`config.mk`:
```
export PLATFORM = ihp-sg13g2
export DESIGN_NAME = lc_transition_ctrl
export DESIGN_NICKNAME = d
export VERILOG_FILES = /design/src/rtl/lc_ctrl_pkg.sv /design/src/rtl/lc_transition_ctrl.sv
export SDC_FILE = /design/constraint.sdc
export NUM_CORES = 1
export LEC_CHECK = 0
export BUFFER_PORTS_ARGS = -buffer_cell sg13g2_buf_2
export CAP_MARGIN = 15
export CORE_MARGIN = 22
export CORE_UTILIZATION = 55
export DETAILED_ROUTE_END_ITERATION = 10
export GPL_TIMING_DRIVEN = 0
export PLACE_DENSITY = 0.83
export SKIP_CTS_REPAIR_TIMING = 1
export SLEW_MARGIN = 15
export SYNTH_ARGS = -nofsm -noshare
export SYNTH_HDL_FRONTEND = slang
export SYNTH_SLANG_ARGS = --single-unit
```
`constraint.sdc`:
```
create_clock -name clk_i -period 3.45 [get_ports clk_i]
set_input_delay 0.345 -clock clk_i [delete_from_list [all_inputs] [get_ports clk_i]]
set_output_delay 0.345 -clock clk_i [all_outputs]
set_load 0.1 [all_outputs]
```
`src/rtl/lc_ctrl_pkg.sv`:
```
// rtl/lc_ctrl_pkg.sv - shared types and constants for the life-cycle transition controller
package lc_ctrl_pkg;

  localparam int unsigned STATE_W     = 6;
  localparam int unsigned NUM_TARGETS = 5;

  typedef enum logic [2:0] {
    ST_IDLE,
    ST_CHECK,
    ST_PROG,
    ST_DONE,
    ST_ERROR
  } lc_fsm_e;

  typedef enum logic [1:0] {
    ERR_NONE         = 2'd0,
    ERR_NOT_IN_TABLE = 2'd1,
    ERR_NOT_INCR     = 2'd2,
    ERR_TIMEOUT      = 2'd3
  } err_code_e;

  // Entry k of the table sits in bits [k*STATE_W +: STATE_W].
  typedef logic [NUM_TARGETS-1:0][STATE_W-1:0] ext_dec_lc_state_t;

  localparam ext_dec_lc_state_t DEFAULT_TARGETS = {6'h04, 6'h03, 6'h02, 6'h01, 6'h00};

endpackage

```
`src/rtl/lc_transition_ctrl.sv`:
```
// rtl/lc_transition_ctrl.sv - life-cycle transition sequencer: table scan, program handshake, commit/error
//   clk_i, rst_i        : clock, synchronous active-high reset
//   allowed_targets_i   : packed legal-target table, held static while busy
//   req_valid_i/_ready_o: transition request handshake, req_target_i is the requested state
//   prog_valid_o/ack_i  : program handshake to the state datapath, prog_state_o is the target
//   cur_state_o         : committed current state
//   done_o/error_o      : one-cycle completion pulses, err_code_o holds the last failure reason
module lc_transition_ctrl #(
  parameter int unsigned NUM_TARGETS = 5,
  parameter int unsigned STATE_W     = 6,
  parameter int unsigned WAIT_MAX    = 8
) (
  input  logic                           clk_i,
  input  logic                           rst_i,
  input  logic [NUM_TARGETS*STATE_W-1:0] allowed_targets_i,
  input  logic                           req_valid_i,
  input  logic [STATE_W-1:0]             req_target_i,
  output logic                           req_ready_o,
  output logic                           prog_valid_o,
  output logic [STATE_W-1:0]             prog_state_o,
  input  logic                           prog_ack_i,
  output logic [STATE_W-1:0]             cur_state_o,
  output logic                           done_o,
  output logic                           error_o,
  output logic [1:0]                     err_code_o
);
  import lc_ctrl_pkg::*;

  localparam int unsigned IDX_W = $clog2(NUM_TARGETS + 1);
  localparam int unsigned CNT_W = $clog2(WAIT_MAX + 1);

  lc_fsm_e            state_q;
  logic [STATE_W-1:0] tgt_q;
  logic [STATE_W-1:0] cur_q;
  logic [IDX_W-1:0]   idx_q;
  logic [CNT_W-1:0]   cnt_q;
  err_code_e          err_q;
  logic [STATE_W-1:0] entry;

  assign entry        = allowed_targets_i[idx_q*STATE_W +: STATE_W];
  assign req_ready_o  = (state_q == ST_IDLE);
  assign prog_state_o = tgt_q;
  assign cur_state_o  = cur_q;
  assign err_code_o   = err_q;

  always_ff @(posedge clk_i) begin
    if (rst_i) begin
      state_q      <= ST_IDLE;
      tgt_q        <= '0;
      cur_q        <= '0;
      idx_q        <= '0;
      cnt_q        <= '0;
      err_q        <= ERR_NONE;
      prog_valid_o <= 1'b0;
      done_o       <= 1'b0;
      error_o      <= 1'b0;
    end else begin
      done_o  <= 1'b0;
      error_o <= 1'b0;
      case (state_q)
        ST_IDLE: begin
          if (req_valid_i) begin
            tgt_q   <= req_target_i;
            idx_q   <= '0;
            err_q   <= ERR_NONE;
            state_q <= ST_CHECK;
          end
        end
        ST_CHECK: begin
          // First matching entry decides; later duplicates are never reached.
          if (entry == tgt_q) begin
            if (tgt_q > cur_q) begin
              cnt_q        <= '0;
              prog_valid_o <= 1'b1;
              state_q      <= ST_PROG;
            end else begin
              err_q   <= ERR_NOT_INCR;
              error_o <= 1'b1;
              state_q <= ST_ERROR;
            end
          end else if (idx_q == IDX_W'(NUM_TARGETS - 1)) begin
            err_q   <= ERR_NOT_IN_TABLE;
            error_o <= 1'b1;
            state_q <= ST_ERROR;
          end else begin
            idx_q <= idx_q + IDX_W'(1);
          end
        end
        ST_PROG: begin
          // Ack is tested before the timeout so an ack in the last cycle still commits.
          if (prog_ack_i) begin
            cur_q        <= tgt_q;
            prog_valid_o <= 1'b0;
            done_o       <= 1'b1;
            state_q      <= ST_DONE;
          end else if (cnt_q == CNT_W'(WAIT_MAX - 1)) begin
            prog_valid_o <= 1'b0;
            err_q        <= ERR_TIMEOUT;
            error_o      <= 1'b1;
            state_q      <= ST_ERROR;
          end else begin
            cnt_q <= cnt_q + CNT_W'(1);
          end
        end
        ST_DONE:  state_q <= ST_IDLE;
        ST_ERROR: state_q <= ST_IDLE;
        default:  state_q <= ST_IDLE;
      endcase
    end
  end

endmodule

```
`ihp-sg13g2_excerpts/config.mk`:
```
# From ihp-sg13g2/config.mk (excerpt)
# A value set with ?= is a default, which the design's own settings replace.
export DONT_USE_CELLS += \
sg13g2_lgcp_1 \
sg13g2_sighold \
sg13g2_slgcp_1 \
sg13g2_dfrbp_2
export MIN_ROUTING_LAYER    ?= Metal2
export MAX_ROUTING_LAYER    ?= Metal5
```
`ihp-sg13g2_excerpts/tech.lef`:
```
# From ihp-sg13g2/lef/sg13g2_tech.lef (excerpt)
LAYER Metal2
  TYPE ROUTING ;
  DIRECTION VERTICAL ;
  PITCH 0.48 ;
  WIDTH 0.20 ;
END Metal2
LAYER Metal3
  TYPE ROUTING ;
  DIRECTION HORIZONTAL ;
  PITCH 0.42 ;
  WIDTH 0.20 ;
END Metal3
LAYER Metal4
  TYPE ROUTING ;
  DIRECTION VERTICAL ;
  PITCH 0.48 ;
  WIDTH 0.20 ;
END Metal4
LAYER Metal5
  TYPE ROUTING ;
  DIRECTION HORIZONTAL ;
  PITCH 0.42 ;
  WIDTH 0.20 ;
END Metal5
# From ihp-sg13g2/lef/sg13g2_stdcell.lef (excerpt)
SITE CoreSite
  CLASS CORE ;
  SIZE 0.48 BY 3.78 ;
END CoreSite
```
`ihp-sg13g2_excerpts/setRC.tcl`:
```
# From ihp-sg13g2/setRC.tcl (excerpt)
# kohm/um and pF/um, for estimates until the routed wires are extracted.
set_layer_rc -layer Metal2 -resistance 2.53519E-03 -capacitance 1.69121E-04
set_layer_rc -layer Metal3 -resistance 1.54329E-03 -capacitance 1.82832E-04
set_layer_rc -layer Metal4 -resistance 6.31424E-04 -capacitance 1.66454E-04
set_layer_rc -layer Metal5 -resistance 6.84051E-04 -capacitance 8.57431E-05
set_wire_rc -signal -resistance 2.07259E-03 -capacitance 1.73072E-04
set_wire_rc -clock -resistance 2.48603E-03 -capacitance 1.44812E-04
```
`ihp-sg13g2_excerpts/cells.lib`:
```
/* Excerpt of the cell library that the flow read, with its values unchanged. Cells: for some kinds
   of gate, the type with the most instances after synthesis (run 1). It also covers part of the
   worst setup path after synthesis (run 1). Delay tables are given for some arcs of that path.
   Where several tables fit an arc's edges, the slowest sets its delay; tables that set no delay on
   this path are left out. The other tables are samples, cut to their first index points. Everything
   else is left out. */
/* ihp-sg13g2/lib/sg13g2_stdcell_typ_1p20V_25C.lib */
library (sg13g2_stdcell_typ_1p20V_25C) {
  delay_model : table_lookup;
  capacitive_load_unit (1,pf);
  leakage_power_unit : "1pW";
  time_unit : "1ns";
  voltage_unit : "1V";
  nom_temperature : 25;
  nom_voltage : 1.2;
  operating_conditions (sg13g2_stdcell_typ_1p20V_25C) {
    process : 1;
    temperature : 25;
    voltage : 1.2;
  }
  power_lut_template (POWER_7x7ds1) {
    variable_1 : input_transition_time;
    variable_2 : total_output_net_capacitance;
  }
  lu_table_template (TIMING_DELAY_7x7ds1) {
    variable_1 : input_net_transition;
    variable_2 : total_output_net_capacitance;
  }
  power_lut_template (passive_POWER_7x1ds1) {
    variable_1 : input_transition_time;
  }
  cell (sg13g2_a21oi_1) {
    area : 9.072;
    cell_leakage_power : 114.477;
    pin (Y) {
      direction : "output";
      function : "!((A1*A2)+B1)";
      max_capacitance : 0.3;
    }
    pin (A1) {
      direction : "input";
      capacitance : 0.00301392;
      rise_capacitance : 0.00298592;
      fall_capacitance : 0.00304192;
    }
    pin (A2) {
      direction : "input";
      capacitance : 0.00304949;
      rise_capacitance : 0.00309582;
      fall_capacitance : 0.00300316;
    }
    pin (B1) {
      direction : "input";
      capacitance : 0.00287829;
      rise_capacitance : 0.0029488;
      fall_capacitance : 0.00280779;
    }
  }
  cell (sg13g2_dfrbpq_1) {
    area : 48.9888;
    cell_leakage_power : 510.516;
    pin (Q) {
      direction : "output";
      function : "IQ";
      max_capacitance : 0.3;
    }
    pin (CLK) {
      direction : "input";
      capacitance : 0.00276968;
      rise_capacitance : 0.00296935;
      fall_capacitance : 0.00253673;
      internal_power () {
        rise_power (passive_POWER_7x1ds1) {
          index_1 ("0.0186, 0.0966, 0.174");
          values ( \
            "0.0110468, 0.0106605, 0.0106869" \
          );
        }
      }
    }
    pin (D) {
      direction : "input";
      capacitance : 0.00141962;
      rise_capacitance : 0.00140953;
      fall_capacitance : 0.00142972;
    }
    pin (RESET_B) {
      direction : "input";
      capacitance : 0.00508666;
      rise_capacitance : 0.00509659;
      fall_capacitance : 0.00507838;
    }
    ff (IQ,IQN) {
      clear : "RESET_B'";
      clocked_on : "CLK";
      next_state : "D";
    }
  }
  cell (sg13g2_mux2_1) {
    area : 18.144;
    cell_leakage_power : 246.339;
    pin (X) {
      direction : "output";
      function : "(!S*A0)+(S*A1)";
      max_capacitance : 0.3;
      internal_power () {
        related_pin : "S";
        rise_power (POWER_7x7ds1) {
          index_1 ("0.0186, 0.0966, 0.174");
          index_2 ("0.001, 0.0234, 0.039");
          values ( \
            "0.00907677, 0.00945737, 0.00948487", \
            "0.00898543, 0.00934673, 0.00940513", \
            "0.00895423, 0.00924473, 0.00930633" \
          );
        }
      }
    }
    pin (A0) {
      direction : "input";
      capacitance : 0.00278055;
      rise_capacitance : 0.00282301;
      fall_capacitance : 0.00273808;
    }
    pin (A1) {
      direction : "input";
      capacitance : 0.00288461;
      rise_capacitance : 0.0029269;
      fall_capacitance : 0.00284232;
    }
    pin (S) {
      direction : "input";
      capacitance : 0.00505031;
      rise_capacitance : 0.00509659;
      fall_capacitance : 0.00500403;
    }
  }
  cell (sg13g2_nand2_1) {
    area : 7.2576;
    cell_leakage_power : 81.2456;
    pin (Y) {
      direction : "output";
      function : "!(A*B)";
      max_capacitance : 0.3;
      timing () {
        related_pin : "B";
        timing_sense : negative_unate;
        timing_type : combinational;
        cell_fall (TIMING_DELAY_7x7ds1) {
          index_1 ("0.0186, 0.0966, 0.174, 0.3294, 0.6408, 1.263, 2.5074");
          index_2 ("0.001, 0.0234, 0.039, 0.0648, 0.108, 0.18, 0.3");
          values ( \
            "0.0350609, 0.128175, 0.191859, 0.297118, 0.473446, 0.766725, 1.25585", \
            "0.0596944, 0.16506, 0.229528, 0.335047, 0.5114, 0.805367, 1.2942", \
            "0.0739712, 0.196359, 0.264002, 0.370969, 0.547623, 0.84148, 1.33094", \
            "0.0923331, 0.247586, 0.323694, 0.43819, 0.618674, 0.913244, 1.40263", \
            "0.116725, 0.327295, 0.421046, 0.55329, 0.750662, 1.05624, 1.54838", \
            "0.151386, 0.445147, 0.56843, 0.735453, 0.970356, 1.31214, 1.83084", \
            "0.202186, 0.606791, 0.781096, 1.00635, 1.30755, 1.72415, 2.31785" \
          );
        }
      }
    }
    pin (A) {
      direction : "input";
      capacitance : 0.00288593;
      rise_capacitance : 0.00292764;
      fall_capacitance : 0.00284422;
    }
    pin (B) {
      direction : "input";
      capacitance : 0.00297812;
      rise_capacitance : 0.00309603;
      fall_capacitance : 0.0028602;
    }
  }
  cell (sg13g2_o21ai_1) {
    area : 9.072;
    cell_leakage_power : 126.64;
    pin (Y) {
      direction : "output";
      function : "!((A1+A2)*B1)";
      max_capacitance : 0.3;
      timing () {
        related_pin : "B1";
        timing_sense : negative_unate;
        timing_type : combinational;
        when : "(!A1 * A2)";
        cell_fall (TIMING_DELAY_7x7ds1) {
          index_1 ("0.0186, 0.0966, 0.174, 0.3294, 0.6408, 1.263, 2.5074");
          index_2 ("0.001, 0.0234, 0.039, 0.0648, 0.108, 0.18, 0.3");
          values ( \
            "0.0305325, 0.125421, 0.189685, 0.295857, 0.473533, 0.769475, 1.2627", \
            "0.0513187, 0.164905, 0.230136, 0.336448, 0.514298, 0.81075, 1.30396", \
            "0.0623565, 0.198658, 0.268314, 0.376429, 0.554242, 0.850408, 1.34397", \
            "0.0764785, 0.250706, 0.332275, 0.450627, 0.633447, 0.929889, 1.42266", \
            "0.0946925, 0.325776, 0.429484, 0.57201, 0.778373, 1.08925, 1.58432", \
            "0.116567, 0.429012, 0.565673, 0.750947, 1.00547, 1.36629, 1.89842", \
            "0.139551, 0.558188, 0.747135, 0.995308, 1.33004, 1.78661, 2.42144" \
          );
        }
      }
    }
    pin (A1) {
      direction : "input";
      capacitance : 0.00337155;
      rise_capacitance : 0.00346418;
      fall_capacitance : 0.00327892;
    }
    pin (A2) {
      direction : "input";
      capacitance : 0.0033406;
      rise_capacitance : 0.00352754;
      fall_capacitance : 0.00315366;
    }
    pin (B1) {
      direction : "input";
      capacitance : 0.00320963;
      rise_capacitance : 0.00329962;
      fall_capacitance : 0.00311964;
    }
  }
  cell (sg13g2_or4_1) {
    area : 14.5152;
    pin (X) {
      direction : "output";
      function : "(A+B+C+D)";
      max_capacitance : 0.3;
      timing () {
        related_pin : "D";
        timing_sense : positive_unate;
        timing_type : combinational;
        cell_rise (TIMING_DELAY_7x7ds1) {
          index_1 ("0.0186, 0.0966, 0.174, 0.3294, 0.6408, 1.263, 2.5074");
          index_2 ("0.001, 0.0234, 0.039, 0.0648, 0.108, 0.18, 0.3");
          values ( \
            "0.0574762, 0.123888, 0.167365, 0.239111, 0.358926, 0.557942, 0.890009", \
            "0.0945454, 0.161884, 0.205527, 0.277155, 0.396781, 0.59688, 0.928503", \
            "0.11793, 0.186683, 0.230225, 0.301847, 0.421452, 0.620943, 0.953191", \
            "0.150864, 0.222901, 0.266401, 0.337648, 0.457208, 0.656792, 0.988949", \
            "0.195099, 0.276421, 0.319606, 0.390295, 0.50983, 0.708066, 1.0403", \
            "0.250594, 0.348036, 0.392031, 0.462779, 0.581346, 0.780264, 1.11152", \
            "0.313451, 0.435825, 0.485233, 0.557206, 0.676973, 0.875791, 1.20862" \
          );
        }
      }
    }
    pin (A) {
      direction : "input";
      capacitance : 0.00258785;
      rise_capacitance : 0.00260102;
      fall_capacitance : 0.00257468;
    }
    pin (B) {
      direction : "input";
      capacitance : 0.00249715;
      rise_capacitance : 0.00253225;
      fall_capacitance : 0.00246206;
    }
    pin (C) {
      direction : "input";
      capacitance : 0.00246439;
      rise_capacitance : 0.00251537;
      fall_capacitance : 0.00241342;
    }
    pin (D) {
      direction : "input";
      capacitance : 0.00238229;
      rise_capacitance : 0.00248657;
      fall_capacitance : 0.00227801;
    }
  }
}
```
# Use of the excerpt's cells after synthesis (run 1)
# cell count total_area_um2
set synth_cell_usage {}
lappend synth_cell_usage {nand2_1 31 225.0}
lappend synth_cell_usage {dfrbpq_1 27 1322.7}
lappend synth_cell_usage {a21oi_1 23 208.7}
lappend synth_cell_usage {o21ai_1 17 154.2}
lappend synth_cell_usage {mux2_1 16 290.3}
lappend synth_cell_usage {or4_1 1 14.5}
lappend synth_cell_usage {{other types (30)} 120 1326.0}
lappend synth_cell_usage {{all cells} 235 3541.4}

# Worst setup path after synthesis (run 1), arc by arc
# Ideal clock, no wire load.
dict set report synth_path_start {
  path_kind {register -> register}
  launch_clock_arrival_ns 0.0000
}
# cell arc edge_in_out input_slew_ns load_pF cell_delay_ns
set synth_arcs {}
lappend synth_arcs {dfrbpq_1 {CLK -> Q} {rise -> fall} 0.0000 0.0134 0.1757}
lappend synth_arcs {nor3_1 {B -> Y} {fall -> rise} 0.0501 0.1080 1.0216}
lappend synth_arcs {nand2_1 {B -> Y} {rise -> fall} 1.3426 0.0229 0.4489}
lappend synth_arcs {nand2b_1 {B -> Y} {fall -> rise} 0.3280 0.0054 0.1118}
lappend synth_arcs {or4_1 {D -> X} {rise -> rise} 0.0897 0.0033 0.0982}
lappend synth_arcs {o21ai_1 {B1 -> Y} {rise -> fall} 0.0300 0.0014 0.0354}
dict set report synth_path_end {
  arrival_ns 1.8916
  required_time_ns 3.3258
  path_slack_ns 1.4341
}

==> summary.txt, run 1 <==
routed via count - 1876
drt pass-1 iters - 4
I/O Buffers - 56
Yosys reg bits - 27
Final Hold Fails - 0
Starting Density - 55.7%
Compound-Gate Fraction of Synth Area - 15.4%
total CTS buffers - 5
global-route wire length before repair - 11900 um
area delta synth->final - 23.7%
TNS Setup - 0 ns
wire per inst - 23.0 um
Yosys warning total - 1
CP required - 3.51 ns
die area - 0.0154 mm^2
synthesized area - 0.00354 mm^2
CP max stage cell - dfrbpq_1
largest net degree at the start of global routing - 9
count leader, synth - nand2_1
crit path kind - reg -> reg
syn_area_per_cell - 15.1 um^2
status - complete, no violations
synth top area cells - dfrbpq_1, mux2_1, nand2_1
main flop type after synthesis - dfrbpq_1
# nets final - 373
total grt overflow - 0
Core Region - 0.00636 mm^2
FMAX - 518 MHz
n_diodes - 0
measured slew at the worst slew-check pin - 0.270 ns
DRT iter0 DRCs - 110
Syn Inst Count - 235
area of the multi-input gates - 0.00196 mm^2
skew final - 0.00542 ns
Routed Antenna Nets - 0
fin area - 0.00438 mm^2
slew margin rel. - 89.2%
fill count - 335
RSZ-0062 raised after global routing - false
max_cap viols - 0
CP max FO - 8
Tightest Hold Check Type - reg -> reg
antenna violations before repair - 0
DR vias/cell - 5.65
DP Wirelength - 6400 um
crit start category - flip-flop
Metal3 Routed Length - 3180 um
CTS Sinks - 27
Distinct cells, synth - 36
Final period util - 55.9%
WL final - 7640 um
fin util - 68.9%
GRT Util Overall - 6.86%
layout cell share with drive strength beyond 1 - 22.9%
mux cell area share after synthesis - 8.20%
Skew-Pair Late Insertion Delay - 0.20 ns
CTS root buffer - buf_4
CP endpoint kind - flip-flop
vias in the first global route - 1897
Synth top area share - 37.3%
Die X - 124 um
P per Cell Area - 156 mW/mm^2
Simple-Gate Fraction of Synth Area - 26.1%
# setup viols final - 0
I/O Pins - 58
xor and xnor area share after synthesis - 5.74%
DIE HEIGHT - 124 um
area leader, netlist - dfrbpq_1
worst vdd ir - 0.00198 V
TritonCTS clock tree - done
# DRC - 0
Leak - 146 nW
# Taps - 0
placed cell area - 0.00430 mm^2
Buffers & Inverters on Critical Path - 5
top cells by count, synth - nand2_1, dfrbpq_1, a21oi_1, o21ai_1, mux2_1
Sequential Area - 0.00132 mm^2
H-tree levels - 2
Placer Congestion - 0.531
DR top layer - Metal4
Detail Route Metal4 WL - 160 um
max-fanout violation count - 0
Critical Path AT - 1.99 ns
WL Metal2 - 4300 um
Final min period - 1.93 ns
Row Count - 21
Seq/Total Area, Yosys - 37.3%
CP Cell Sequence - buf_16 -> buf_16 -> buf_1 -> mux2_1 -> xnor2_1 -> a22oi_1 -> a22oi_1 -> and3_1 -> buf_8 -> buf_1 -> o21ai_1 -> a221oi_1
CTS Buffer Depth - 2
Top delay family on crit path - buffers and inverters
Final Slew Violations - 0
dominant combinational cell family by area after synthesis - simple AND/OR/NAND/NOR gates
CTS clock-pin slew for the worst setup and hold paths - 0.05 ns
Critical Path Max Stage Delay - 0.22 ns
==> metrics by stage <==
step	total power, mW	cells	setup WS, ns	hold WS, ns
detailed placement	0.569	326	1.53	0.290
CTS	0.687	332	1.52	0.303
global placement	0.564	317	1.94	0.283
finish	0.685	332	1.52	0.302
floorplan	0.531	261	1.43	0.266
global route	0.710	332	1.40	0.315
==> where the power goes <==
part | total (mW) | internal (mW) | switching, mW
Sequential | 0.438 | 0.432 | 0.00525
Clock | 0.121 | 0.0545 | 0.0660
Combinational | 0.126 | 0.0480 | 0.0784
Total | 0.685 | 0.535 | 0.150
==> state kept, by name, indices dropped and copies added (netlist names) <==
signal,flops
err_code_o,2
prog_state_o,6
error_o,1
cnt_q,4
prog_valid_o,1
idx_q,3
done_o,1
cur_state_o,6
state_q,3
==> layout by cell type (no fill, tap or decap), types with 2 or more instances in the layout <==
cell type | Yosys | layout
a22oi_1 | 9 | 9
buf_8 | 2 | 2
nor2_2 | 2 | 2
buf_16 | 2 | 2
nand2b_1 | 7 | 7
tiehi | 1 | 27
xnor2_1 | 13 | 13
inv_1 | 5 | 6
o21ai_1 | 17 | 17
mux2_1 | 16 | 16
buf_4 | 0 | 5
or2_1 | 2 | 2
nor2_1 | 14 | 14
dfrbpq_1 | 27 | 27
nand2_1 | 31 | 31
buf_2 | 3 | 59
buf_1 | 8 | 17
nor2b_1 | 7 | 7
a221oi_1 | 3 | 3
a21oi_1 | 23 | 23
nand3_1 | 11 | 11
and3_1 | 6 | 6
a21o_1 | 2 | 2
nor3_1 | 8 | 8
and2_1 | 4 | 4
==> per-layer routing <==
metal	vias to the layer above	track usage, %
Metal5	-	0
Metal4	0	0
Metal3	44	9.96
Metal2	821	18.6
Metal1	1011	-
==> worst reg2reg max path, stage delays in order (launching register included) <==
cell and delay [ns]:
dfrbpq_1 0.22, buf_16 0.10, buf_16 0.07, buf_1 0.18, mux2_1 0.21, xnor2_1 0.07, a22oi_1 0.07, a22oi_1 0.16
and3_1 0.18, buf_8 0.08, buf_1 0.15, o21ai_1 0.14, a221oi_1 0.17
==> path summary, 6_finish.rpt <==
check | startpoint | end | slack, ns | cells past startpoint
max reg2reg | idx_q[1]$_SDFFE_PP0P_ | err_code_o[1]$_SDFFE_PP0P_ | 1.52 | 12
min reg2reg | cnt_q[3]$_SDFFE_PP0P_ | cnt_q[3]$_SDFFE_PP0P_ | 0.30 | 2
max | idx_q[1]$_SDFFE_PP0P_ | err_code_o[1]$_SDFFE_PP0P_ | 1.52 | 12
min | cnt_q[3]$_SDFFE_PP0P_ | cnt_q[3]$_SDFFE_PP0P_ | 0.30 | 2
==> cell families (layout without fill, tap and decap cells) <==
logic type	count (synthesis)	count (layout)
other	1	27
DFF	27	27
AOI/OAI and AO/OA	55	55
muxes	16	16
xor gates and xnor gates	14	14
and+or+nand+nor	102	102
buffers and inverters	20	91
==> cell type report <==
class / count / share of cell area (%)
buffer: 15 / 5.09
clock buffer: 5 / 1.66
clock inverter: 1 / 0.124
inverter: 5 / 0.621
multi-input combinational: 187 / 44.8
sequential: 27 / 30.2
tie: 27 / 4.47
timing repair buffer: 65 / 13.1
No activity file was read; power rests on OpenSTA's default activity.
==> run 2, diff against run 1 <==
--- a/config.mk
+++ b/config.mk
@@ -8,10 +8,10 @@
 export BUFFER_PORTS_ARGS = -buffer_cell sg13g2_buf_2
 export CAP_MARGIN = 15
 export CORE_MARGIN = 22
-export CORE_UTILIZATION = 55
+export CORE_UTILIZATION = 54
 export DETAILED_ROUTE_END_ITERATION = 10
 export GPL_TIMING_DRIVEN = 0
-export PLACE_DENSITY = 0.83
+export PLACE_DENSITY = 0.81
 export SKIP_CTS_REPAIR_TIMING = 1
 export SLEW_MARGIN = 15
 export SYNTH_ARGS = -nofsm -noshare
==> constraint.sdc (replaced) <==
create_clock -name clk_i -period 2.02 [get_ports clk_i]
set_input_delay 0.202 -clock clk_i [delete_from_list [all_inputs] [get_ports clk_i]]
set_output_delay 0.202 -clock clk_i [all_outputs]
set_load 0.1 [all_outputs]
==> run 2 against run 1 <==
Against the previous run:
- first-iteration DRC count decreased by 47%
- sequential power increased by 71%
- wire length decreased by 0.85%
- critical path depth unchanged
- sequential share of layout area about the same
- design area about the same
- global-route usage decreased by 0.15 points
- via count decreased by 1.2%
- setup slack got worse by 1.3 ns
- count of clock-buffer cells in the layout unchanged
- sequential cell count unchanged
- fmax increased by 4.9%
- largest power group unchanged
- highest routed layer unchanged
==> summary.txt, run 2 (synthesized netlist as in run 1, its figures left out) <==
# nets final - 373
CTS Buffer Depth - 2
fill count - 336
DRT iter0 DRCs - 58
largest net degree at the start of global routing - 9
area delta synth->final - 23.8%
CTS clock-pin slew for the worst setup and hold paths - 0.05 ns
CP endpoint kind - flip-flop
Starting Density - 55.3%
Routed Antenna Nets - 0
Leak - 149 nW
skew final - 0.00268 ns
crit path kind - reg -> reg
total grt overflow - 0
RSZ-0062 raised after global routing - false
# DRC - 0
Core Region - 0.00640 mm^2
layout cell share with drive strength beyond 1 - 23.2%
I/O Buffers - 56
worst slack, placed - 0.109 ns
total CTS buffers - 5
CTS root buffer - buf_4
H-tree levels - 2
TritonCTS clock tree - done
most frequent cells in the layout - buf_2, nand2_1, dfrbpq_1, tiehi, a21oi_1
vias in the first global route - 1927
CP required - 2.09 ns
Tot Pwr - 1.17 mW
commonest non-fill, non-tap cell in the layout - buf_2
worst vdd ir - 0.00162 V
global-route wire length before repair - 11900 um
CTS Sinks - 27
# Taps - 0
crit start category - flip-flop
fin worst setup slack - 0.181 ns
antenna violations before repair - 0
Placer Congestion - 0.530
Final Slew Violations - 0
FMAX - 544 MHz
placed cell area - 0.00430 mm^2
status - complete, no violations
DIE HEIGHT - 125 um
Row Count - 21
Critical Path AT - 1.91 ns
CP max FO - 8
fin area - 0.00438 mm^2
Skew-Pair Late Insertion Delay - 0.19 ns
DR vias/cell - 5.58
Die X - 125 um
measured slew at the worst slew-check pin - 0.249 ns
routed via count - 1853
Final min period - 1.84 ns
n_diodes - 0
WL final - 7580 um
Tightest Hold Check Type - in -> reg
TNS Setup - 0 ns
wire per inst - 22.8 um
max_cap viols - 0
reg-to-reg setup timing slack - 0.18 ns
Final Hold Fails - 0
I/O Pins - 58
drt pass-1 iters - 6
die area - 0.0156 mm^2
Final period util - 91.0%
max-fanout violation count - 0
GRT Util Overall - 6.71%
DP Wirelength - 6260 um
fin util - 68.5%
slew margin rel. - 90.1%
P per Cell Area - 268 mW/mm^2
# setup viols final - 0
run 2: routing by layer:
layer | wire (um) | vias to the layer above | global-route usage [%]
Metal4 | 175 | 0 | 0
Metal5 | 0 | - | 0
Metal3 | 3190 | 35 | 9.91
Metal2 | 4210 | 812 | 18.0
Metal1 | - | 1006 | -
run 2: final timing paths:
path,start,to,depth (start not counted)
min reg2reg,cnt_q[3]$_SDFFE_PP0P_,cnt_q[3]$_SDFFE_PP0P_,2
max,idx_q[1]$_SDFFE_PP0P_,error_o$_SDFF_PP0_,12
min,req_target_i[0],prog_state_o[0]$_SDFFE_PP0P_,3
max reg2reg,idx_q[1]$_SDFFE_PP0P_,error_o$_SDFF_PP0_,12
run 2: stage by stage:
step,std cells,hold WS [ns]
4_1_cts,332,0.165
3_5_place_dp,326,0.283
2_1_floorplan,261,0.266
5_1_grt,332,0.161
6_report,332,0.172
3_3_place_gp,317,0.282
run 2: layout make-up:
type	count	area (um^2)	share of cell area, %
clock inverter	1	5.44	0.124
timing repair buffer	65	575	13.1
clock buffer	5	72.6	1.66
buffer	15	223	5.09
tie	27	196	4.47
multi-input combinational	187	1960	44.7
sequential	27	1320	30.2
inverter	5	27.2	0.621
run 2: worst max-delay path, cell delays in order, from the launching register on:
cell and delay (ns):
dfrbpq_1 0.22, buf_16 0.10, buf_16 0.06, buf_2 0.13, mux2_1 0.19, xnor2_1 0.08
a22oi_1 0.08, a22oi_1 0.15, and3_1 0.17, buf_8 0.08, buf_1 0.15, mux2_1 0.21
o21ai_1 0.09
run 2: report_power, final:
part	internal (mW)	total, mW	switching, mW
combinational	0.0820	0.216	0.134
clock	0.0933	0.211	0.118
sequential	0.738	0.747	0.00905
total	0.913	1.17	0.261
==> run 3, diff against run 2 <==
--- a/config.mk
+++ b/config.mk
@@ -5,13 +5,15 @@
 export SDC_FILE = /design/constraint.sdc
 export NUM_CORES = 1
 export LEC_CHECK = 0
+export ABC_AREA = 1
 export BUFFER_PORTS_ARGS = -buffer_cell sg13g2_buf_2
 export CAP_MARGIN = 15
 export CORE_MARGIN = 22
-export CORE_UTILIZATION = 54
+export CORE_UTILIZATION = 53
+export CTS_CLUSTER_DIAMETER = 150
 export DETAILED_ROUTE_END_ITERATION = 10
 export GPL_TIMING_DRIVEN = 0
-export PLACE_DENSITY = 0.81
+export PLACE_DENSITY = 0.82
 export SKIP_CTS_REPAIR_TIMING = 1
 export SLEW_MARGIN = 15
 export SYNTH_ARGS = -nofsm -noshare
==> run 3 against run 2 <==
Against the previous run:
- total power is 68% higher
- first-iteration DRC count rose by 120%
- clock skew grew 0.0031 ns
- hold slack lost 0.0080 ns
- sequential power is 17% higher
- fmax fell by 1.9%
- design area fell by 7.8%
- non-clock buffer count decreased by 9
- core utilization grew 0.68 points
- cell count increased by 2.7%
- via count fell by 4.4%
- critical endpoint is now err_code_o[0]$_SDFFE_PP0P_
==> summary.txt, run 3 <==
DP Wirelength - 5940 um
vias in the first global route - 1725
WL final - 7110 um
n_diodes - 0
CTS root buffer - buf_4
Final Hold Fails - 0
crit path kind - reg -> reg
commonest non-fill, non-tap cell in the layout - buf_2
CTS clock-pin slew for the worst setup and hold paths - 0.05 ns
Syn Inst Count - 244
# Taps - 0
CTS Sinks - 27
HP Start - rst_i
Tightest Hold Check Type - in -> reg
Row Count - 20
measured slew at the worst slew-check pin - 0.364 ns
Routed Antenna Nets - 0
DIE HEIGHT - 122 um
combinational share of power - 45.3%
crit start category - flip-flop
area leader, netlist - dfrbpq_1
Top delay family on crit path - simple AND/OR/NAND/NOR gates
antenna violations before repair - 0
FMAX - 534 MHz
clock share of power - 10.4%
Detail Route Metal4 WL - 189 um
internal power - 1.23 mW
slew margin rel. - 85.5%
fill count - 320
max_cap viols - 0
max-fanout violation count - 0
CP max FO - 8
area delta synth->final - 26.7%
total CTS buffers - 5
Skew-Pair Late Insertion Delay - 0.20 ns
H-tree levels - 2
# nets final - 382
I/O Pins - 58
Metal3 Routed Length - 2720 um
Final min period - 1.87 ns
# setup viols final - 0
Placer Congestion - 0.522
Critical Path Max Stage Delay - 0.22 ns
TritonCTS clock tree - done
top cells by count, synth - nand2_1, dfrbpq_1, nor2_1, inv_1, a21oi_1
wire per inst - 20.8 um
drt pass-1 iters - 4
CP endpoint kind - flip-flop
die area - 0.0148 mm^2
# DRC - 0
I/O Buffers - 56
CP required - 2.10 ns
Starting Density - 54.6%
total grt overflow - 0
P per Cell Area - 488 mW/mm^2
Crit. Startpoint - idx_q[0]$_SDFFE_PP0P_
GRT Util Overall - 6.80%
Tot Pwr - 1.97 mW
worst vdd ir - 0.00777 V
CTS Buffer Depth - 2
Yosys reg bits - 27
DR top layer - Metal4
placed cell area - 0.00393 mm^2
Sw Ratio - 37.4%
Reg power frac - 44.3%
WL Metal2 - 4190 um
DR vias/cell - 5.20
global-route wire length before repair - 10800 um
syn_area_per_cell - 13.1 um^2
skew final - 0.00581 ns
Final Slew Violations - 0
routed via count - 1772
status - complete, no violations
Final period util - 92.8%
CP Cell Sequence - buf_16 -> buf_2 -> nor2_2 -> inv_2 -> nor2_2 -> nand2_1 -> nor2b_1 -> xnor2_1 -> nor2_1 -> nand3_1 -> inv_2 -> nand2_2 -> nor2_2 -> nor2_1 -> nand2_2 -> nand2b_2 -> nor2b_2
count leader, synth - nand2_1
Buffers & Inverters on Critical Path - 4
CP max stage cell - dfrbpq_1
Critical Path AT - 1.96 ns
main flop type after synthesis - dfrbpq_1
Distinct cells, synth - 26
Seq/Total Area, Yosys - 41.5%
layout cell share with drive strength beyond 1 - 23.8%
Yosys warning total - 1
DRT iter0 DRCs - 125
fin area - 0.00404 mm^2
synthesized area - 0.00319 mm^2
Die X - 122 um
Core Region - 0.00584 mm^2
synth top area cells - dfrbpq_1, nand2_1, a21oi_1
Leak - 130 nW
most frequent cells in the layout - buf_2, nand2_1, nor2_1, dfrbpq_1, tiehi
Synth top area share - 41.5%
most used cell, CP - nor2_2
Sw Pwr - 0.737 mW
largest net degree at the start of global routing - 9
r2r startpoint - idx_q[0]$_SDFFE_PP0P_
-- run 3: cell count changes after synthesis, moves of 4 or more --
cell      change
xnor2_1       -9
nand2_1      +15
inv_1        +20
nand2b_1      -5
nor2b_1       +9
a22oi_1       -4
and3_1        -6
nor3_1        -4
buf_1         -4
nand3_1       +8
mux2_1       -16
and2_1        -4
nor2_1       +13
-- run 3: power groups by stage --
stage | combinational (mW) | clock (mW) | sequential [mW]
2_1_floorplan | 0.506 | 0 | 1.05
3_3_place_gp | 0.842 | 0 | 0.880
3_5_place_dp | 0.869 | 0 | 0.884
4_1_cts | 0.873 | 0.217 | 0.874
5_1_grt | 0.965 | 0.231 | 0.879
6_report | 0.892 | 0.206 | 0.873
-- run 3: cell families after synthesis --
logic type / Yosys count / synth area share (%)
AO/OA/AOI/OAI: 48 / 14.2
buffers and inverters: 34 / 8.02
AND/OR/NAND/NOR: 129 / 33.8
XOR/XNOR: 5 / 2.28
flip-flops: 27 / 41.5
other: 1 / 0.228
-- run 3: worst reg2reg max path, delay by kind of cell (launching register included) --
kind	cells	stage delay (ns)
buffers and inverters	4	0.34
flip-flops	1	0.22
AND/OR/NAND/NOR	12	1.12
XOR/XNOR	1	0.09
-- run 3: cell type report --
class | count | area (um^2) | area share [%]
multi-input cells | 182 | 1610 | 39.9
plain buffers | 6 | 98.0 | 2.42
clock buffers | 5 | 72.6 | 1.80
inverters | 28 | 158 | 3.91
flip-flops and latches | 27 | 1320 | 32.7
tie cells | 27 | 196 | 4.85
repair buffers | 65 | 577 | 14.3
clock inverters | 1 | 5.44 | 0.135
-- run 3: metal layers --
metal   up-vias  GRT usage, %
Metal4        0             0
Metal5        -             0
Metal2      762          19.2
Metal3       33          9.34
Metal1      977             -
-- run 3: path summary, 6_finish.rpt --
path / to / slack [ns] / cells after the start
worst max register to register: err_code_o[0]$_SDFFE_PP0P_ / 0.15 / 17
worst max-delay path: err_code_o[0]$_SDFFE_PP0P_ / 0.15 / 17
worst min-delay path: state_q[2]$_SDFFE_PP0P_ / 0.16 / 2
worst min register to register: cur_state_o[5]$_SDFFE_PP0P_ / 0.32 / 2
-- run 3: through the flow --
stage          std cells  hold WS, ns  worst slack [ns]  utilization, %  setup TNS (ns)
6_report             341        0.164             0.146            69.2               0
5_1_grt              341        0.149          -0.00740            69.2        -0.00740
4_1_cts              338        0.145            0.0904            68.6               0
3_5_place_dp         332        0.310             0.131            67.3               0
3_3_place_gp         326        0.301             0.359            66.5               0
2_1_floorplan        270        0.293             0.341               -               0
